### config.mk
export PLATFORM = asap7
export DESIGN_NAME = s3_wake_sequencer
export DESIGN_NICKNAME = d
export VERILOG_FILES = /design/src/rtl/s3_pkg.sv /design/src/rtl/s3_cycle_timer.sv /design/src/rtl/s3_wake_sequencer.sv
export SDC_FILE = /design/constraint.sdc
export NUM_CORES = 1
export LEC_CHECK = 0
export ABC_CLOCK_PERIOD_IN_PS = 490
export BUFFER_PORTS_ARGS = -buffer_cell BUFx3_ASAP7_75t_R
export CAP_MARGIN = 20
export CORE_UTILIZATION = 50
export CORNER = BC
export DETAILED_ROUTE_END_ITERATION = 7
export PLACE_DENSITY = 0.83
export SKIP_CTS_REPAIR_TIMING = 1
export SYNTH_ARGS = -nofsm -noshare
export SYNTH_HDL_FRONTEND = slang
export SYNTH_SLANG_ARGS = --single-unit
export TNS_END_PERCENT = 5
### constraint.sdc
# times in ps, capacitances in fF
create_clock -name clk -period 490 [get_ports clk]
set_input_delay 98 -clock clk [delete_from_list [all_inputs] [get_ports clk]]
set_output_delay 98 -clock clk [all_outputs]
set_load 5 [all_outputs]
### src/rtl/s3_pkg.sv
// Shared definitions for the S3 wake (exit) sequencer: state encoding,
// retention-RAM context addresses and default timing parameters.
package s3_pkg;

  typedef enum logic [2:0] {
    ST_RUN     = 3'd0,
    ST_SLEEP   = 3'd1,
    ST_PWR_UP  = 3'd2,
    ST_RESTORE = 3'd3,
    ST_ISO_REL = 3'd4,
    ST_RST_REL = 3'd5,
    ST_CLK_EN  = 3'd6,
    ST_ERROR   = 3'd7
  } state_t;

  localparam logic [1:0] CTX_ADDR_RESULT = 2'd0;
  localparam logic [1:0] CTX_ADDR_A      = 2'd1;
  localparam logic [1:0] CTX_ADDR_B      = 2'd2;
  localparam logic [1:0] CTX_ADDR_OPCODE = 2'd3;

  localparam int unsigned DEF_PWR_SETTLE = 4;
  localparam int unsigned DEF_RST_HOLD   = 2;
  localparam int unsigned DEF_PG_TIMEOUT = 16;

endpackage

### src/rtl/s3_cycle_timer.sv
// Loadable down-counter; done is high while the count sits at zero.
module s3_cycle_timer #(
  parameter int unsigned W = 5
) (
  input  logic         clk,
  input  logic         reset,
  input  logic         load,
  input  logic [W-1:0] load_val,
  input  logic         en,
  output logic         done
);

  logic [W-1:0] count;

  always_ff @(posedge clk) begin
    if (!reset) begin
      count <= '0;
    end else if (load) begin
      count <= load_val;
    end else if (en && (count != '0)) begin
      count <= count - 1'b1;
    end
  end

  assign done = (count == '0);

endmodule

### src/rtl/s3_wake_sequencer.sv
// S3 exit sequencer: rail on, settle, context restore, isolation/reset release, clock ungate.
// Optional macro RESTORE_TIMEOUT_EN adds a per-word rd_ack timeout in RESTORE.
module s3_wake_sequencer
  import s3_pkg::*;
#(
  parameter int unsigned PWR_SETTLE = DEF_PWR_SETTLE,
  parameter int unsigned RST_HOLD   = DEF_RST_HOLD,
  parameter int unsigned PG_TIMEOUT = DEF_PG_TIMEOUT
) (
  input  logic       clk,
  input  logic       reset,
  input  logic       sleep_entered,
  input  logic       wake_req,
  input  logic       pwr_good,
  output logic       rd_req,
  output logic [1:0] rd_addr,
  input  logic       rd_ack,
  input  logic [3:0] rd_data,
  output logic [3:0] restored_result,
  output logic [3:0] restored_a,
  output logic [3:0] restored_b,
  output logic [1:0] restored_opcode,
  output logic       pwr_on,
  output logic       isolation,
  output logic       reset_assert,
  output logic       clk_gate,
  output logic       wake_done,
  output logic       wake_err,
  output logic [2:0] state
);

  localparam int unsigned TMAX = (PG_TIMEOUT > PWR_SETTLE) ? PG_TIMEOUT : PWR_SETTLE;
  localparam int unsigned TW   = $clog2(TMAX + 1);

  state_t        state_q;
  logic          armed;
  logic          ack_ok;
  logic          settle_load, settle_en, settle_done;
  logic          tmo_load, tmo_en, tmo_done;
  logic [TW-1:0] settle_val, tmo_val;

  // First cycle of each word ignores rd_ack, so every word spans at least two cycles.
  assign ack_ok = rd_req & armed & rd_ack;
  assign state  = state_q;

  // Settle timer doubles as the reset-hold timer; timeout timer guards PWR_UP.
  always_comb begin
    settle_load = 1'b0;
    settle_en   = 1'b0;
    settle_val  = '0;
    tmo_load    = 1'b0;
    tmo_en      = 1'b0;
    tmo_val     = '0;
    case (state_q)
      ST_SLEEP: begin
        if (wake_req) begin
          settle_load = 1'b1;
          settle_val  = TW'(PWR_SETTLE);
          tmo_load    = 1'b1;
          tmo_val     = TW'(PG_TIMEOUT);
        end
      end
      ST_PWR_UP: begin
        if (!pwr_good) begin
          settle_load = 1'b1;
          settle_val  = TW'(PWR_SETTLE);
        end else begin
          settle_en = 1'b1;
        end
        tmo_en = 1'b1;
`ifdef RESTORE_TIMEOUT_EN
        if (settle_done) begin
          tmo_load = 1'b1;
          tmo_val  = TW'(PG_TIMEOUT - 1);
        end
`endif
      end
`ifdef RESTORE_TIMEOUT_EN
      ST_RESTORE: begin
        if (ack_ok) begin
          tmo_load = 1'b1;
          tmo_val  = TW'(PG_TIMEOUT - 1);
        end else begin
          tmo_en = 1'b1;
        end
      end
`endif
      ST_ISO_REL: begin
        settle_load = 1'b1;
        settle_val  = TW'(RST_HOLD - 1);
      end
      ST_RST_REL: settle_en = 1'b1;
      default: ;
    endcase
  end

  s3_cycle_timer #(.W(TW)) u_settle (
    .clk      (clk),
    .reset    (reset),
    .load     (settle_load),
    .load_val (settle_val),
    .en       (settle_en),
    .done     (settle_done)
  );

  s3_cycle_timer #(.W(TW)) u_timeout (
    .clk      (clk),
    .reset    (reset),
    .load     (tmo_load),
    .load_val (tmo_val),
    .en       (tmo_en),
    .done     (tmo_done)
  );

  always_ff @(posedge clk) begin
    if (!reset) begin
      state_q         <= ST_RUN;
      pwr_on          <= 1'b1;
      isolation       <= 1'b1;
      reset_assert    <= 1'b0;
      clk_gate        <= 1'b0;
      rd_req          <= 1'b0;
      rd_addr         <= CTX_ADDR_RESULT;
      armed           <= 1'b0;
      restored_result <= '0;
      restored_a      <= '0;
      restored_b      <= '0;
      restored_opcode <= '0;
      wake_done       <= 1'b0;
      wake_err        <= 1'b0;
    end else begin
      wake_done <= 1'b0;
      case (state_q)
        ST_RUN: begin
          if (sleep_entered) begin
            state_q      <= ST_SLEEP;
            pwr_on       <= 1'b0;
            isolation    <= 1'b0;
            reset_assert <= 1'b1;
            clk_gate     <= 1'b1;
          end
        end
        ST_SLEEP: begin
          if (wake_req) begin
            state_q <= ST_PWR_UP;
            pwr_on  <= 1'b1;
          end
        end
        ST_PWR_UP: begin
          if (settle_done) begin
            state_q <= ST_RESTORE;
            rd_addr <= CTX_ADDR_RESULT;
            rd_req  <= 1'b1;
            armed   <= 1'b0;
          end else if (tmo_done) begin
            state_q  <= ST_ERROR;
            pwr_on   <= 1'b0;
            wake_err <= 1'b1;
          end
        end
        ST_RESTORE: begin
          armed <= 1'b1;
          if (ack_ok) begin
            case (rd_addr)
              CTX_ADDR_RESULT: restored_result <= rd_data;
              CTX_ADDR_A:      restored_a      <= rd_data;
              CTX_ADDR_B:      restored_b      <= rd_data;
              default:         restored_opcode <= rd_data[1:0];
            endcase
            if (rd_addr == CTX_ADDR_OPCODE) begin
              rd_req  <= 1'b0;
              state_q <= ST_ISO_REL;
            end else begin
              rd_addr <= rd_addr + 2'd1;
              armed   <= 1'b0;
            end
          end
`ifdef RESTORE_TIMEOUT_EN
          else if (tmo_done) begin
            rd_req   <= 1'b0;
            state_q  <= ST_ERROR;
            pwr_on   <= 1'b0;
            wake_err <= 1'b1;
          end
`endif
        end
        ST_ISO_REL: begin
          isolation <= 1'b1;
          state_q   <= ST_RST_REL;
        end
        ST_RST_REL: begin
          if (settle_done) begin
            reset_assert <= 1'b0;
            state_q      <= ST_CLK_EN;
          end
        end
        ST_CLK_EN: begin
          clk_gate  <= 1'b0;
          wake_done <= 1'b1;
          state_q   <= ST_RUN;
        end
        ST_ERROR: begin
          pwr_on       <= 1'b0;
          isolation    <= 1'b0;
          reset_assert <= 1'b1;
          clk_gate     <= 1'b1;
          wake_err     <= 1'b1;
          if (!wake_req) begin
            state_q  <= ST_SLEEP;
            wake_err <= 1'b0;
          end
        end
        default: state_q <= ST_RUN;
      endcase
    end
  end

endmodule

-- After elaboration in Yosys (flattened, before gate mapping)
Cells that the tools add are included.
W data, S select, Z words.
- bits in registers: 37
- latch bits: 0
- RAM bits: 0
- memory bits (read-only): 0
- bits of input ports: 10
- memories: 0
- $add $sub $neg: 3
- multiply operators: 0
- divide/modulo/power cells: 0
- magnitude comparators: 0
- equality and inequality tests: 21
- shift operators: 0
- mux-type cells: 50
- bitwise logic cells: 3
- reductions and logical operators: 30
- operator list (operator ; number):
    $mux W3 ; 10
    $mux W5 ; 6
    $pmux W3 S8 ; 1
    $ne A2 B2 Y1 const B ; 10
    $mux W1 ; 19
    $reduce_and A3 Y1 ; 6
    $eq A3 B3 Y1 const B ; 4
    $pmux W1 S3 ; 4
    $logic_not A5 Y1 ; 2
    $reduce_bool A5 Y1 ; 2
    $sub A5 B1 Y5 const B ; 2
    $pmux W3 S3 ; 1
    $reduce_bool A3 Y1 ; 3
    $pmux W1 S2 ; 4
    $reduce_and A4 Y1 ; 2
    $reduce_bool A2 Y1 ; 4
    $reduce_and A7 Y1 ; 1
    $eq A3 B2 Y1 const B ; 2
    $mux W2 ; 3
    $reduce_and A2 Y1 ; 3
    $reduce_and A5 Y1 ; 1
    $eq A2 B2 Y1 const B ; 2
    $pmux W1 S4 ; 1
    $pmux W2 S2 ; 1
    other kinds (11) ; 13

-- Longest topological paths before layout
Gate-level depths: netlist of the first run.
- depth after elaboration: 5
- gate-level depth with buffers: 7
- depth with buffers taken out: 5

-- Hierarchy
Synthesis of the first run repeated with hierarchy kept, for this count alone.
- cells, all modules: 241
- area total of the unflattened synthesis: 29.699 µm²
- modules (own cells, without submodules) (module ; instances ; cells an instance ; area an instance (µm²) ; seq. area each (µm²)):
    s3_wake_sequencer ; 1 ; 179 ; 21.739 ; 7.873
    s3_cycle_timer ; 2 ; 31 ; 3.980 ; 1.458

-- Worst setup path before layout of the first run
OpenSTA, ideal clock, no wires.
- kind: input to register
- start: input sleep_entered
- end: register state_q[1], in the netlist state[1]
- setup time: 10.1 ps
- arrival: 195.7 ps
- path slack: 284.2 ps
- cell stages on the path: 5
- buffers on the path: 0
- path through: NAND2x1 > OA211x2 > OR2x2 > OR4x1 > OA211x2
- word-level cells in the longest chain between the ends: 2
- RTL lines (element ; RTL line ; source):
    start, declared ; s3_wake_sequencer.sv:12 ; input logic sleep_entered,
    $ne A2 B2 Y1 (no line) ; n/a ;
    $reduce_and A7 Y1 (no line) ; n/a ;
    end signal, assigned ; s3_wake_sequencer.sv:117 ; state_q <= ST_RUN;
    end signal, assigned ; s3_wake_sequencer.sv:136 ; state_q <= ST_SLEEP;
    end signal, assigned ; s3_wake_sequencer.sv:145 ; state_q <= ST_PWR_UP;
    end, declared ; s3_wake_sequencer.sv:35 ; state_t state_q;
No other way between the ends.
A chain may end at the register's enable or synchronous reset.

-- Worst setup path in the final report of the first run
- start: register state_q[0], in the netlist state[0]
- end: output state[0]
- RTL lines (element ; RTL line ; source):
    end, declared ; s3_wake_sequencer.sv:29 ; output logic [2:0] state
No word-level cell between the ends.

==> run summary, run 1 <==
run status: complete, no violations
R2R depth: 5
ANT nets after route: 0
die footprint: 93.9 µm²
CP max FO: 16
synthesis-to-finish area growth: 14.8%
row count: 28
Seq/Total Area, Yosys: 36.5%
setup tns final: 0 ps
Layout Nets: 276
Worst path max stage delay: 81 ps
Avg WL per Cell: 1.62 µm
All-Layer GR Usage: 6.84%
Slew headroom: 69.0%
post-synthesis net count: 247
Die Y: 9.69 µm
Top Layer Used: M5
Clock Sinks: 37
Worst Max-Slew Pin Slew: 99.2 ps
critical path required time: 392 ps
CTS tree: done
xor-xnor portion of the synthesized cell area: 1.08%
VDD IR-drop max: 0.00302 V
clk root buf: BUFx2
Simple-Gate Fraction of Synth Area: 25.4%
Mapped Area: 29.6 µm²
Synth Area per Inst: 0.125 µm²
Data arrival, critical path: 182 ps
M2 wire length: 218 µm
CP startpoint: state[0]$_SDFFE_PN0P_
Max Cap Viol: 0
M3 wire len: 248 µm
kind of critical path: reg2out
RePlAce Congestion: 0.514
FF+latch count, synth: 37
initial drt markers: 17
dominant cell type by area after synthesis: DFFHQNx1
final core occ: 59.0%
initial core utilization: 51.4%
# fillers: 301
Netlist cell types: 40
Clock Skews: 3.32 ps
vias in the first global route: 1984
Final Max Slew Viols: 0
Worst Hold Class: reg2reg
register area: 10.8 µm²
largest net degree at the start of global routing: 35
FF-to-FF End: u_timeout.count[2]$_SDFFE_PN0P_
clock latency on the worst-skew pair: 39 ps
clk slew on worst S/H paths: 26 ps
IO Count: 36
CP Capture Point: state[0]
Yosys top cell area share: 36.5%
drt drc: 0
total gr overflow: 0
Multi-input gate area: 15.8 µm²
Adder-Cell Fraction of Synth Area: 0%
Lkg Pwr: 21.8 nW
fin worst setup slack: 210 ps
crit path cell chain: INVx2 -> BUFx3
YS warnings: 1
final period utilization: 57.1%
dpl hpwl: 390 µm
fmax: 3580 MHz
PortBufs: 35
RSZ-0062 raised after global routing: no
Startpoint Class: register
vias: 2163
vias per cell: 6.70
Post-synth top cells: DFFHQNx1, INVx1, OA211x2
first-pass GRT wire length: 880 µm
Setup WS pre-CTS: 252 ps
CP endpoint kind: primary output
PwrDens: 13800 nW/µm²
endpoints failing setup: 0
main combinational cell family by area after synthesis: compound AO/OA/AOI/OAI gates
fraction of registers with async set/reset: 0%
FF-to-FF setup slack: 250 ps
Slowest cell on crit path: DFFHQNx1
share of cells above drive strength 1: 37.5%
CTS Buf Count: 5
Tmin final: 280 ps
DR pass1 iterations: 3
final hold vios: 0
Max clock buf depth: 2
Die Wd: 9.69 µm
n_diodes: 0
post-synthesis instance total: 237
Most used DFF post-synth: DFFHQNx1
compound-cell area share of the yosys netlist: 26.8%
M4 Wirelength: 48 µm
Core Footprint: 57.6 µm²
Detailed Route WL: 523 µm
R2R Path Start: state[0]$_SDFFE_PN0P_
Area contributors post-synth: DFFHQNx1, OA211x2, INVx1, AO21x1, OR3x1
H-tree depth: 2
worst max-delay path: cells and delay by family (launching register included):
| family | cells | cell delay (ps) |
|---|---|---|
| buffers and inverters | 2 | 58 |
| DFF | 1 | 81 |
worst min path at each step:
stage                         from             endpoint  depth (start not counted)
6_report       pwr_on$_SDFFE_PN1P_  pwr_on$_SDFFE_PN1P_                          1
4_1_cts        pwr_on$_SDFFE_PN1P_  pwr_on$_SDFFE_PN1P_                          1
3_3_place_gp   pwr_on$_SDFFE_PN1P_  pwr_on$_SDFFE_PN1P_                          1
3_5_place_dp   pwr_on$_SDFFE_PN1P_  pwr_on$_SDFFE_PN1P_                          1
2_1_floorplan  pwr_on$_SDFFE_PN1P_  pwr_on$_SDFFE_PN1P_                          1
5_1_grt        pwr_on$_SDFFE_PN1P_  pwr_on$_SDFFE_PN1P_                          1
metrics by stage:
step                      instance area [µm²]  cells  hold WS, ps  total power [mW]
after floorplan                          29.6    237         34.1             0.368
after global placement                   33.0    315         34.9             0.389
after detailed placement                 33.0    315         35.7             0.390
after CTS                                33.9    323         36.3             0.468
after global routing                     33.9    323         38.2             0.481
final                                    33.9    323         36.4             0.469
power by group:
part	switching [mW]	internal, mW	total, mW
Combinational	0.106	0.104	0.210
Clock	0.0385	0.0439	0.0824
Sequential	0.0301	0.146	0.176
routing by layer:
metal / track usage [%] / up-vias
M1: - / 879
M2: 15.9 / 1149
M3: 13.3 / 118
M4: 2.78 / 17
M5: 1.19 / 0
M6: 0 / 0
M7: 0 / -
layout by cell type (no fill, tap or decap), types with 2 or more instances in the layout:
| cell | instances |
|---|---|
| AND2x2 | 8 |
| AND3x1 | 13 |
| AND3x2 | 2 |
| AND4x1 | 2 |
| AND5x1 | 2 |
| AO21x1 | 18 |
| AO22x1 | 2 |
| AO32x1 | 3 |
| AOI21x1 | 6 |
| BUFx12 | 2 |
| BUFx2 | 6 |
| BUFx3 | 35 |
| DFFHQNx1 | 37 |
| INVx1 | 37 |
| INVx2 | 3 |
| NAND2x1 | 12 |
| NOR2x1 | 8 |
| OA211x2 | 25 |
| OA21x2 | 5 |
| OAI21x1 | 4 |
| OR2x2 | 4 |
| OR3x1 | 14 |
| OR4x1 | 3 |
cell type report:
type	instances	area share (%)
Clock buffer	8	2.66
Inverter	40	5.28
Timing Repair Buffer	35	9.02
Sequential cell	37	31.8
Tap cell	56	4.81
Multi-Input combinational cell	147	46.4
flip-flops by register name (all words and copies together) (netlist names), 2 cells and up:
name,count
restored_a,4
u_settle.count,5
restored_result,4
rd_addr,2
restored_b,4
u_timeout.count,5
state,3
restored_opcode,2
kinds of logic after synthesis:
group | after synthesis
AOI/OAI and AO/OA | 69
and+or+nand+nor | 76
xor gates and xnor gates | 2
buffers and inverters | 53
DFF | 37
Power figures use the tool's default switching activity.
==> inputs of run 2 (changes only) <==
- ABC_CLOCK_PERIOD_IN_PS: 490 -> 275
- clock period: 490 -> 275 ps (I/O delays scaled with it)
==> run 2 against run 1 <==
Non-clock buffer count grew 2. Via count fell by 1.2%. Global-route usage up 0.26 points. Sequential power up 75%. Die area is the same. Largest power group unchanged.
==> run summary, run 2 (same netlist as run 1, synthesis figures left out) <==
initial drt markers: 23
RePlAce Congestion: 0.520
Tmin final: 233 ps
Startpoint Class: register
Worst path max stage delay: 79 ps
Data arrival, critical path: 178 ps
Hold Startpoint: rd_data[3]
Worst Hold Class: in2reg
ANT nets after route: 0
total placed instance area: 33.2 µm²
clock latency on the worst-skew pair: 39 ps
Detailed Route WL: 532 µm
hold worst-path end: restored_a[3]$_SDFFE_PN0P_
CP max FO: 15
Layout Nets: 278
RSZ-0062 raised after global routing: no
Clock Skews: 3.64 ps
FF-to-FF End: restored_a[1]$_SDFFE_PN0P_
Lkg Pwr: 22.1 nW
H-tree depth: 2
hold slack: 34.1 ps
initial core utilization: 51.4%
Final Max Slew Viols: 0
Slowest cell on crit path: DFFHQNx1
total gr overflow: 0
Die Y: 9.69 µm
row count: 28
Max Cap Viol: 0
endpoints failing setup: 0
die footprint: 93.9 µm²
Slew headroom: 68.5%
fmax: 4300 MHz
Clock Sinks: 37
DR pass1 iterations: 3
largest net degree at the start of global routing: 35
kind of critical path: reg2out
final period utilization: 84.6%
FF-to-FF setup slack: 48 ps
R2R Path Start: state[1]$_SDFFE_PN0P_
synthesis-to-finish area growth: 15.7%
first-pass GRT wire length: 894 µm
final hold vios: 0
vias: 2137
Worst Max-Slew Pin Slew: 101 ps
CTS Buf Count: 5
crit path cell chain: INVx2 -> BUFx3
Avg WL per Cell: 1.64 µm
Worst Hold Depth: 2
setup tns final: 0 ps
vias per cell: 6.58
critical path required time: 220 ps
Max clock buf depth: 2
Core Footprint: 57.6 µm²
Die Wd: 9.69 µm
share of cells above drive strength 1: 37.9%
PwrDens: 24900 nW/µm²
run status: complete, no violations
CTS tree: done
n_diodes: 0
dpl hpwl: 395 µm
Finished Cell Area: 34.2 µm²
IO Count: 36
most frequent cells in the layout: INVx1, DFFHQNx1, BUFx3, OA211x2, AO21x1
CP endpoint kind: primary output
VDD IR-drop max: 0.00601 V
clk root buf: BUFx2
PortBufs: 35
Largest regs: u_settle.count x5, u_timeout.count x5
clk slew on worst S/H paths: 28 ps
R2R depth: 5
All-Layer GR Usage: 7.10%
drt drc: 0
vias in the first global route: 1997
run 2: cell count changes in the layout (fill, tap and decap cells not counted):
cell / previous run / this run
BUFx3: 35 / 37
BUFx12: 2 / 0
BUFx2: 6 / 5
INVx3: 0 / 1
BUFx24: 0 / 1
BUFx4f: 0 / 1
run 2: layout make-up:
cell class	instances	area (µm²)
fill	318	23.4
multi-input combinational	147	15.8
sequential	37	10.8
timing repair buffer	37	3.24
inverter	40	1.79
tap	56	1.63
clock buffer	7	0.919
clock inverter	1	0.0729
run 2: routing by layer:
| metal | GRT usage (%) | vias to the layer above | routed length, µm | share of wire, % |
|---|---|---|---|---|
| M1 | - | 883 | - | - |
| M2 | 16.8 | 1129 | 229 | 43 |
| M3 | 13.4 | 106 | 247 | 46 |
| M4 | 2.61 | 19 | 44 | 8.3 |
| M5 | 1.76 | 0 | 10 | 1.9 |
| M6 | 0 | 0 | 0 | 0 |
| M7 | 0 | - | 0 | 0 |
run 2: worst max-delay path by stage:
| stage | startpoint | endpoint | slack [ps] | cells after the start |
|---|---|---|---|---|
| floorplan | state[2]$_SDFFE_PN0P_ | u_timeout.count[2]$_SDFFE_PN0P_ | 79 | 5 |
| global placement | state[1]$_SDFFE_PN0P_ | restored_a[1]$_SDFFE_PN0P_ | 55 | 5 |
| detailed placement | state[1]$_SDFFE_PN0P_ | restored_a[1]$_SDFFE_PN0P_ | 50 | 5 |
| CTS | state[1]$_SDFFE_PN0P_ | state[1] | 47 | 2 |
| global route | state[1]$_SDFFE_PN0P_ | state[1] | 40 | 2 |
| finish | state[1]$_SDFFE_PN0P_ | state[1] | 42 | 2 |
run 2: worst max-delay path, delay by kind of cell, from the launching register on:
family,cells,cell delay (ps)
buffers and inverters,2,53
flip-flops,1,79
run 2: report_power, final:
group / switching (mW) / total (mW) / internal [mW]
combinational: 0.197 / 0.386 / 0.189
clock: 0.0743 / 0.158 / 0.0836
sequential: 0.0472 / 0.308 / 0.260
total: 0.318 / 0.852 / 0.533
run 2: stage by stage:
| step | worst slack [ps] | total power [mW] | std cells | util (%) |
|---|---|---|---|---|
| final | 42.3 | 0.852 | 325 | 59.4 |
| after global placement | 54.5 | 0.698 | 317 | 57.7 |
| after floorplan | 79.3 | 0.656 | 237 | - |
| after CTS | 47.3 | 0.852 | 325 | 59.4 |
| after detailed placement | 50.4 | 0.700 | 317 | 57.7 |
| after global routing | 40.2 | 0.877 | 325 | 59.4 |
==> inputs of run 3 (changes only) <==
- ABC_CLOCK_PERIOD_IN_PS: 275 -> 205
- PLACE_DENSITY: 0.83 -> 0.86
- clock period: 275 -> 205 ps (I/O delays scaled with it)
==> run 3 against run 2 <==
Flip-flop and latch count unchanged. First-iteration DRC count is 61% higher. Worst hold slack lost 13 ps. Register-to-register slack got worse by 34 ps. Highest routed layer unchanged.
==> run summary, run 3 (same netlist as run 1, synthesis figures left out) <==
Worst Hold Class: in2reg
# fillers: 311
Worst Max-Slew Pin Slew: 59.4 ps
synthesis-to-finish area growth: 18.4%
P_sw: 0.429 mW
run status: complete, no violations
combinational share of power: 52.7%
fin worst setup slack: 11.1 ps
Worst path max stage delay: 54 ps
final hold vios: 0
setup tns final: 0 ps
Largest regs: u_settle.count x5, u_timeout.count x5
All-Layer GR Usage: 7.27%
Clock Sinks: 37
Final Max Slew Viols: 0
kind of critical path: reg2out
Layout Cells excl Fill: 337
Lkg Pwr: 23.4 nW
initial core utilization: 51.4%
vias in the first global route: 2095
PortBufs: 35
total gr overflow: 0
die footprint: 93.9 µm²
CTS Buf Count: 5
DR pass1 iterations: 4
CP endpoint kind: primary output
Internal: 0.684 mW
CP max FO: 6
Die Wd: 9.69 µm
Layout Nets: 290
Startpoint Class: register
Die Y: 9.69 µm
ANT nets after route: 0
RSZ-0062 raised after global routing: no
Core Footprint: 57.6 µm²
initial drt markers: 37
largest net degree at the start of global routing: 35
IO Count: 36
vias: 2258
clk root buf: BUFx2
final core occ: 60.8%
Setup WS pre-CTS: 11.3 ps
Detailed Route WL: 547 µm
vias per cell: 6.70
clk slew on worst S/H paths: 25 ps
share of cells above drive strength 1: 40.6%
Max Cap Viol: 0
Clock Skews: 2.99 ps
H-tree depth: 2
n_diodes: 0
first-pass GRT wire length: 922 µm
Slowest cell on crit path: DFFHQNx1
drt drc: 0
crit path cell chain: INVx2 -> BUFx3 -> BUFx3
clock group share of total power: 13.0%
final period utilization: 94.6%
switch share: 38.6%
VDD IR-drop max: 0.00687 V
Tmin final: 194 ps
Slew headroom: 81.4%
fmax: 5160 MHz
CTS tree: done
placed cell count: 329
Worst path most repeated cell: BUFx3
critical path required time: 164 ps
most common cell after layout, fill and taps aside: BUFx3
endpoints failing setup: 0
dpl hpwl: 420 µm
Avg WL per Cell: 1.62 µm
row count: 28
clock latency on the worst-skew pair: 38 ps
Data arrival, critical path: 153 ps
RePlAce Congestion: 0.515
PwrDens: 31800 nW/µm²
sequential power share: 34.4%
Max clock buf depth: 2
most frequent cells in the layout: BUFx3, INVx1, DFFHQNx1, OA211x2, AO21x1
## run 3: critical path, delay by kind of cell (launching register included)
kind     cells  cell delay [ps]
buf+inv      3               59
flops        1               54
## run 3: path summary, 6_finish.rpt
check / endpoint / depth (start not counted) / slack, ps / startpoint
setup / recovery: state[0] / 3 / 11 / state[0]$_SDFFE_PN0P_
hold / removal: restored_a[3]$_SDFFE_PN0P_ / 2 / 21 / rd_data[3]
setup reg to reg: state[1]$_SDFFE_PN0P_ / 6 / 14 / state[0]$_SDFFE_PN0P_
hold reg to reg: pwr_on$_SDFFE_PN1P_ / 1 / 36 / pwr_on$_SDFFE_PN1P_
## run 3: metal layers
metal  track usage (%)  routed length, µm  share of wire, %
M7                   0                  0                 0
M6                   0                  0                 0
M5                1.67                 10               1.8
M4                2.32                 42               7.7
M3                14.5                272                50
M2                16.7                221                40
## run 3: final cells by class
cell class	instances	area, µm²	share of cell area (%)
clock buffer	7	0.554	1.58
clock inverter	1	0.0729	0.208
inverter	40	1.79	5.12
multi-input combinational	147	15.8	45.0
sequential	37	10.8	30.8
tap	56	1.63	4.66
timing repair buffer	49	4.40	12.6
## run 3: stage by stage
stage,power (mW),cell area [µm²],hold slack [ps]
2_1_floorplan,0.880,29.6,34.1
3_3_place_gp,0.971,34.4,35.2
3_5_place_dp,0.974,34.4,35.9
4_1_cts,1.11,35.0,20.6
5_1_grt,1.14,35.0,19.2
6_report,1.11,35.0,20.9
## run 3: power groups by stage
stage               sequential [mW]  clock [mW]  combinational [mW]
finish                        0.383       0.144               0.586
CTS                           0.382       0.145               0.583
global placement              0.394           0               0.577
detailed placement            0.394           0               0.580
floorplan                     0.390           0               0.491
global route                  0.385       0.152               0.607
